**src/rtl/rab_pkg.sv**
```systemverilog
// Shared types and constants for the RAB lookup arbiter.
package rab_pkg;

    localparam int unsigned RAB_ADDR_WIDTH = 32;

    // One-hot winner encoding produced by the round-robin picker.
    localparam logic [1:0] WIN_NONE = 2'b00;
    localparam logic [1:0] WIN_P1   = 2'b01;
    localparam logic [1:0] WIN_P2   = 2'b10;

    typedef enum logic [1:0] {
        IDLE      = 2'd0,
        ISSUE     = 2'd1,
        WAIT_SENT = 2'd2
    } arb_state_t;

endpackage

```
**src/rtl/rab_lookup_arbiter_rr_arb2.sv**
```systemverilog
// Two-way round-robin picker: a lone request always wins, a tie goes to the
// port that was not served last.
module rab_rr_arb2
    import rab_pkg::*;
(
    input  logic       i_req1,
    input  logic       i_req2,
    input  logic       i_last_p1,   // 1 = port 1 served last, 0 = port 2
    output logic [1:0] o_win
);

    // Pick the winner from the current requests and the round-robin pointer.
    always_comb begin
        o_win = WIN_NONE;
        if (i_req1 && i_req2) begin
            o_win = i_last_p1 ? WIN_P2 : WIN_P1;
        end else if (i_req1) begin
            o_win = WIN_P1;
        end else if (i_req2) begin
            o_win = WIN_P2;
        end
    end

endmodule

```
**src/rtl/rab_lookup_arbiter.sv**
```systemverilog
// Arbitrates the read (port 1) and write (port 2) channels for a single
// shared address-translation lookup engine.
// Optional feature: define RAB_ARB_TIMEOUT_EN to abort a lookup that has not
// reported completion within TIMEOUT_CYCLES cycles (adds timeout_irq).
module rab_lookup_arbiter
    import rab_pkg::*;
#(
    parameter int unsigned ADDR_WIDTH     = RAB_ADDR_WIDTH,
    parameter int unsigned TIMEOUT_CYCLES = 255
) (
    input  logic                  s_axi_aclk,
    input  logic                  s_axi_areset,
    input  logic                  port1_req,
    input  logic [ADDR_WIDTH-1:0] port1_addr,
    input  logic                  port2_req,
    input  logic [ADDR_WIDTH-1:0] port2_addr,
    output logic                  lookup_p1_valid,
    output logic                  lookup_p2_valid,
    output logic                  lookup_select,
    output logic [ADDR_WIDTH-1:0] lookup_addr,
    input  logic                  lookup_p1_sent,
    input  logic                  lookup_p2_sent,
    output logic                  port1_grant,
    output logic                  port2_grant,
    output logic                  busy
`ifdef RAB_ARB_TIMEOUT_EN
   ,output logic                  timeout_irq
`endif
);

    arb_state_t            r_state;
    arb_state_t            w_state_next;
    logic [1:0]            w_win;
    logic                  w_issue;
    logic                  w_done;
    logic                  w_abort;
    logic                  w_own_sent;
    logic                  w_tmo_hit;
    logic                  r_last_p1;
    logic                  r_select;
    logic [ADDR_WIDTH-1:0] r_addr;
    logic                  r_p1_valid;
    logic                  r_p2_valid;
    logic                  r_p1_grant;
    logic                  r_p2_grant;

    rab_rr_arb2 u_rr_arb2 (
        .i_req1    (port1_req),
        .i_req2    (port2_req),
        .i_last_p1 (r_last_p1),
        .o_win     (w_win)
    );

`ifdef RAB_ARB_TIMEOUT_EN
    // Counter only needs to reach TIMEOUT_CYCLES-1: the abort is decided in
    // the last allowed WAIT_SENT cycle.
    localparam int unsigned CNT_W = (TIMEOUT_CYCLES > 1) ? $clog2(TIMEOUT_CYCLES) : 1;

    logic [CNT_W-1:0] r_tmo_cnt;
    logic             r_tmo_irq;

    assign w_tmo_hit = (r_tmo_cnt == CNT_W'(TIMEOUT_CYCLES - 1));

    // Count WAIT_SENT cycles; held at zero elsewhere so it is clear on entry.
    always_ff @(posedge s_axi_aclk or posedge s_axi_areset) begin
        if (s_axi_areset) begin
            r_tmo_cnt <= '0;
        end else if (r_state == WAIT_SENT) begin
            r_tmo_cnt <= r_tmo_cnt + CNT_W'(1);
        end else begin
            r_tmo_cnt <= '0;
        end
    end

    // One-cycle abort pulse.
    always_ff @(posedge s_axi_aclk or posedge s_axi_areset) begin
        if (s_axi_areset) begin
            r_tmo_irq <= 1'b0;
        end else begin
            r_tmo_irq <= w_abort;
        end
    end

    assign timeout_irq = r_tmo_irq;
`else
    logic w_unused_tmo_cfg;

    assign w_tmo_hit        = 1'b0;
    assign w_unused_tmo_cfg = (TIMEOUT_CYCLES != 0);
`endif

    // Next-state decode plus the issue/complete/abort events it implies.
    always_comb begin
        w_state_next = r_state;
        w_issue      = 1'b0;
        w_done       = 1'b0;
        w_abort      = 1'b0;
        w_own_sent   = r_select ? lookup_p1_sent : lookup_p2_sent;
        case (r_state)
            IDLE: begin
                if (w_win != WIN_NONE) begin
                    w_state_next = ISSUE;
                    w_issue      = 1'b1;
                end
            end
            ISSUE: begin
                w_state_next = WAIT_SENT;
            end
            WAIT_SENT: begin
                // Completion wins over a coincident timeout.
                if (w_own_sent) begin
                    w_state_next = IDLE;
                    w_done       = 1'b1;
                end else if (w_tmo_hit) begin
                    w_state_next = IDLE;
                    w_abort      = 1'b1;
                end
            end
            default: begin
                w_state_next = IDLE;
            end
        endcase
    end

    // State register.
    always_ff @(posedge s_axi_aclk or posedge s_axi_areset) begin
        if (s_axi_areset) begin
            r_state <= IDLE;
        end else begin
            r_state <= w_state_next;
        end
    end

    // Latch owner and its address on IDLE exit; held until the next IDLE exit.
    always_ff @(posedge s_axi_aclk or posedge s_axi_areset) begin
        if (s_axi_areset) begin
            r_select <= 1'b0;
            r_addr   <= '0;
        end else if (w_issue) begin
            r_select <= (w_win == WIN_P1);
            r_addr   <= (w_win == WIN_P1) ? port1_addr : port2_addr;
        end
    end

    // Issue strobes and completion grants, each a single-cycle pulse.
    always_ff @(posedge s_axi_aclk or posedge s_axi_areset) begin
        if (s_axi_areset) begin
            r_p1_valid <= 1'b0;
            r_p2_valid <= 1'b0;
            r_p1_grant <= 1'b0;
            r_p2_grant <= 1'b0;
        end else begin
            r_p1_valid <= w_issue && (w_win == WIN_P1);
            r_p2_valid <= w_issue && (w_win == WIN_P2);
            r_p1_grant <= w_done && r_select;
            r_p2_grant <= w_done && !r_select;
        end
    end

    // Round-robin pointer; reset favours port 1 on the first tie.
    always_ff @(posedge s_axi_aclk or posedge s_axi_areset) begin
        if (s_axi_areset) begin
            r_last_p1 <= 1'b0;
        end else if (w_done || w_abort) begin
            r_last_p1 <= r_select;
        end
    end

    assign lookup_p1_valid = r_p1_valid;
    assign lookup_p2_valid = r_p2_valid;
    assign lookup_select   = r_select;
    assign lookup_addr     = r_addr;
    assign port1_grant     = r_p1_grant;
    assign port2_grant     = r_p2_grant;
    assign busy            = (r_state != IDLE);

endmodule

```
**config.mk**
```make
export PLATFORM = asap7
export DESIGN_NAME = rab_lookup_arbiter
export DESIGN_NICKNAME = d
export VERILOG_FILES = /design/src/rtl/rab_pkg.sv /design/src/rtl/rab_lookup_arbiter_rr_arb2.sv /design/src/rtl/rab_lookup_arbiter.sv
export SDC_FILE = /design/constraint.sdc
export NUM_CORES = 1
export LEC_CHECK = 0
export CAP_MARGIN = 10
export CORE_AREA = 1 1 10.9 9.1
export CORNER = BC
export CTS_BUF_LIST = BUFx2_ASAP7_75t_R BUFx4_ASAP7_75t_R BUFx8_ASAP7_75t_R
export DETAILED_ROUTE_END_ITERATION = 10
export DIE_AREA = 0 0 11.9 10.1
export DONT_BUFFER_PORTS = 1
export GPL_ROUTABILITY_DRIVEN = 0
export PLACE_DENSITY = 0.56
export SLEW_MARGIN = 20
export SYNTH_ARGS = -nofsm -noshare
export SYNTH_HDL_FRONTEND = slang
export SYNTH_SLANG_ARGS = --single-unit
```
**constraint.sdc**
```tcl
# times in ps, capacitances in fF
create_clock -name s_axi_aclk -period 231 [get_ports s_axi_aclk]
set_clock_uncertainty 15 [all_clocks]
set_input_delay 57.75 -clock s_axi_aclk [delete_from_list [all_inputs] [get_ports s_axi_aclk]]
set_output_delay 57.75 -clock s_axi_aclk [all_outputs]
set_load 1 [all_outputs]
```
== Word level (Yosys, flattened, before mapping) ==
Index checks and enable logic that the tools add are counted.

* Flip-flop bits (word level): 40
* Latch bits: 0
* RAM bits: 0
* ROM bits: 0
* Bits of input ports: 70
* Output and inout port bits: 38
* Logic and storage cells: 37
* Memories: 0

* $add $sub $neg: 0
* Multipliers: 0
* Div/mod/pow operators: 0
* $lt $le $gt $ge: 0
* Equality and inequality tests: 6
* Shift-type cells: 0
* Mux-type cells: 13
* Bitwise logic cells: 0
* Reductions and logical operators: 10

{| class="wikitable"
|+ Operators with widths
! cell !! count
|-
| $mux W32 || 1
|-
| $mux W2 || 6
|-
| $pmux W2 S3 || 1
|-
| $logic_and A1 B1 Y1 || 5
|-
| $mux W1 || 5
|-
| $eq A2 B1 Y1 const B || 2
|-
| $eq A2 B2 Y1 const B || 2
|-
| $ne A2 B2 Y1 const B || 2
|-
| $reduce_bool A2 Y1 || 2
|-
| $logic_not A2 Y1 || 1
|-
| $reduce_and A2 Y1 || 1
|-
| $logic_not A1 Y1 || 1
|}

== Depth between registers and ports, before layout ==
* Depth after elaboration: 7
* Mapped depth: 5
* Mapped depth without buffers: 4

== Hierarchy ==
From an unflattened synthesis, not the netlist that was laid out.

* Cell total of the unflattened synthesis: 252
* Area, all modules: 36.450 sq um

{| class="wikitable"
|+ Modules (own cells, without submodules)
! module !! instances !! cells each !! area an instance (sq um) !! seq. area each (sq um)
|-
| rab_lookup_arbiter || 1 || 249 || 36.173 || 15.163
|-
| rab_rr_arb2 || 1 || 3 || 0.277 || 0.000
|}

== Least setup slack after synthesis ==
Ideal clock, no wire load.

* Path type: register to register
* From: register r_state[0]
* To: register r_addr[0], in the netlist lookup_addr[0]
* Library setup time: 14.6 ps
* Data arrival time: 144.3 ps
* Data required time: 201.4 ps
* Setup slack: 57.0 ps
* Cell stages (with the launch flop): 6
* Buffers on the path: 1
* Period minus slack after synthesis: 174.0 ps
* Cell sequence: DFFASRHQNx1 -> AND2x4 -> OAI21x1 -> INVx3 -> BUFx3 -> OA22x2

* Cells in the longest elaborated chain, start to end: 2

{| class="wikitable"
|+ Ends and longest elaborated chain
! element !! line !! text
|-
| start, declared || rab_lookup_arbiter.sv:31 || <nowiki>arb_state_t r_state;</nowiki>
|-
| start signal, assigned || rab_lookup_arbiter.sv:130 || <nowiki>r_state <= w_state_next;</nowiki>
|-
| $logic_not A2 Y1 || rab_lookup_arbiter.sv:99 || <nowiki>case (r_state)</nowiki>
|-
| $mux W1 || rab_lookup_arbiter.sv:99 ||
|-
| end signal, assigned || rab_lookup_arbiter.sv:141 || <nowiki>r_addr <= (w_win == WIN_P1) ? port1_addr : port2_addr;</nowiki>
|-
| end, declared || rab_lookup_arbiter.sv:41 || <nowiki>logic [ADDR_WIDTH-1:0] r_addr;</nowiki>
|}

Every way passes these cells.
A chain may end at the register's enable or synchronous reset.

== Worst setup path after layout ==
* From: register r_state[0]
* To: output port busy

* Cells in the longest elaborated chain, start to end: 1

{| class="wikitable"
|+ Ends and longest elaborated chain
! element !! line !! text
|-
| $reduce_bool A2 Y1 || rab_lookup_arbiter.sv:175 || <nowiki>assign busy = (r_state != IDLE);</nowiki>
|-
| end, declared || rab_lookup_arbiter.sv:25 || <nowiki>output logic busy</nowiki>
|}

Every way passes these cells.

==> metrics.md <==
| Metric | Value |
|---|---|
| Status | finished, final reports clean |
| Worst path max stage delay | 58 ps |
| #FFs+latches synth | 40 |
| Core footprint | roughly 77 µm² |
| Routed wire length | about 640 µm |
| Initial core utilization | between 30% and 40% |
| Hold Path Class | in -> reg |
| Synthesized area | slightly above 30 µm² |
| First-pass GRT wire length | 961 µm |
| Total Routing Usage GR | 6.44% |
| # IOs | ~110 |
| DRC Markers | 0 |
| Measured slew at the worst slew-check pin | about 100 ps |
| Post-synthesis sequential area ratio | between 50% and 60% |
| Post-CTS resize count | 0 |
| Slowest stage cell on the critical path | DFFASRHQNx1 |
| Chip width | between 10 and 15 µm |
| Syn Area/Cell | between 0.1 and 0.15 µm² |
| Switching power | ~430 µW |
| Die area | 120 µm² |
| Reg clk slew, reported paths | ~28 ps |
| R2R depth | 3 |
| Vias | ~2000 |
| Power per cell area | 36100 mW/mm² |
| Worst setup path start | r_state[0] |
| Hold Buf Count CTS | 2 |
| CP Class | reg -> out |
| Vias in the first global route | around 1900 |
| CTS tree | built |
| Initial DRC count | 31 |
| # fillers | slightly below 400 |
| Largest net degree at the start of global routing | 41 |
| Max Freq | approximately 5000 MHz |
| Post-layout nets | approximately 320 |
| Critical path, cell by cell | AND2x4, INVx1 |
| Reg-to-Reg End | lookup_addr[20] |
| Die H | about 10 µm |
| Setup WS post-layout | between 20 and 30 ps |
| Min Clock Period, post-route | approximately 200 ps |
| N_diodes | 0 |
| Crit path DAT | between 100 and 150 ps |
| Routed vias/inst | around 6.5 |
| Worst EP required | between 150 and 200 ps |
| CTS Buf Count | 5 |
| RSZ-0062 raised after global routing | false |
| Cell count after synthesis | between 200 and 250 |
| Clock share of power | ~11% |
| Switching share of power | roughly a third |
| Final setup viols | 0 |
| Setup tns final | 0 ps |
| DR pass1 iterations | 3 |
| Wl on M2 | 236 µm |
| Share of cells above drive strength 1 | about 34% |
| Post-DP HPWL | 467 µm |
| FF-to-FF Start | r_last_p1 |
| Post-CTS setup buffers | 0 |
| Worst reg-to-reg setup slack | between 40 and 50 ps |
| Leakage | between 0.01 and 0.015 µW |
| Hold path cells | 2 |
| Crit path to | busy |
| Post-place setup slack | a little under 40 ps |
| Critical Path End Type | output pin |
| Fin. Hold Viols | 0 |
| Synth cell types | 19 |
| Post-route ant nets | 0 |
| M3 wire length | 242 µm |
| Bufs on Longest Clock Path | 2 |
| Total internal power | roughly 790 µW |
| Final Cycle Share | between 80 and 90% |
| Clock sinks | 40 |
| FP Rows | 29 |
| Area Overhead vs Synth | 11.5% |
| Worst-Skew Late Latency | 39 ps |
| PortBufs | 0 |
| Routed length per placed instance | between 2 and 2.5 µm |
| Share of power burned in registers | roughly 41% |
| Clk root buf | BUFx2 |
| Crit-path max FO | 5 |
| Slew Viols, Final | 0 |
| MaxCap Viol Count | 0 |
| Worst rel slew slack | between 60% and 70% |
| Grt ovf | 0 |
| M4 WL | between 100 and 150 µm |
| YS warnings | 1 |
| Maximum vdd drop | around 6.5 mV |
| Startpoint types | flop |
| Comb pwr share | 47.3% |
| Max H-tree Level | 2 |
-- worst max-delay path: cells and delay by family, from the launching register on --
family | cells | cell delay (ps)
and+or+nand+nor | 1 | 22
DFF | 1 | 58
buffers and inverters | 1 | 10
-- power groups by stage --
stage               Clock (µW)  Sequential (µW)  Combinational [µW]
CTS                        142              503                 582
floorplan                    0              509                 556
global route               149              509                 608
global placement             0              512                 578
finish                     137              502                 575
detailed placement           0              512                 580
-- per-stage QoR --
stage	power [µW]	util (%)	instance area, µm²	instances	hold WS, ps
floorplan	1060	-	31.9	247	28.8
global placement	1090	42.7	32.9	298	31.4
detailed placement	1090	42.7	32.9	298	30.8
CTS	1230	43.8	33.7	308	4.67
global route	1270	43.8	33.7	308	2.54
finish	1220	43.8	33.7	308	5.26
-- flip-flops by register name, indices dropped and copies added, names as in the netlist --
register and count:
port2_grant 1, lookup_addr 32, r_state 2, lookup_p1_valid 1, port1_grant 1, r_last_p1 1, lookup_select 1, lookup_p2_valid 1
-- cells in the final DEF, fill, tap and decap left out --
cell type	synthesis	routed
OR3x1	1	1
AND3x1	2	2
AND2x2	35	35
AOI21x1	1	1
AO21x1	34	34
BUFx8	0	1
OAI21x1	3	3
TIEHIx1	1	40
INVx3	1	1
INVx2	0	2
BUFx2	6	7
OA22x2	32	32
NAND2x1	1	1
AOI211x1	1	1
BUFx3	2	5
AND2x4	1	1
OA21x2	1	1
INVx1	42	42
DFFASRHQNx1	40	40
-- synth_stat cells --
cell type,instances,area [µm²]
INVx1,42,1.84
DFFASRHQNx1,40,15.2
AND2x2,35,3.06
AO21x1,34,2.97
OA22x2,32,4.67
BUFx2,6,0.437
BUFx6f,3,0.437
OAI21x1,3,0.350
AND3x1,2,0.175
BUFx3,2,0.175
AND2x4,1,0.146
AOI211x1,1,0.175
AOI21x1,1,0.117
BUFx4f,1,0.117
INVx3,1,0.0729
NAND2x1,1,0.0875
OA21x2,1,0.102
OR3x1,1,0.0875
TIEHIx1,1,0.0437
-- area by class of cell --
class | count | area (µm²) | area share, %
sequential | 40 | 15.2 | 45.0
clock inverter | 2 | 0.117 | 0.346
timing repair buffer | 7 | 0.583 | 1.73
multi-input combinational | 112 | 11.9 | 35.4
tap | 58 | 1.69 | 5.02
clock buffer | 6 | 0.539 | 1.60
inverter | 43 | 1.91 | 5.67
tie | 40 | 1.75 | 5.19
-- per-layer routing --
metal / share of wire, % / vias to the layer above / track usage [%]
M1: - / 717 / -
M6: 0 / 0 / 0
M2: 37 / 1034 / 14.3
M5: 9.4 / 0 / 3.48
M3: 38 / 178 / 10.4
M7: 0 / - / 0
M4: 16 / 60 / 4.19
-- worst min-delay path by stage --
stage / start / end / slack [ps]
2_1_floorplan: r_state[0] / r_state[1] / 29
3_3_place_gp: r_state[0] / r_state[1] / 31
3_5_place_dp: r_state[0] / r_state[1] / 31
4_1_cts: port2_req / lookup_p2_valid / 5
5_1_grt: port2_req / lookup_p2_valid / 3
6_report: port2_req / lookup_p2_valid / 5
-- cell families after synthesis --
group,count (synthesis),share of synthesized area [%]
flops,40,50.2
compound gates,72,27.7
simple gates,40,11.8
buf+inv,55,10.2
other cells,1,0.145
Power figures use the tool's default switching activity.
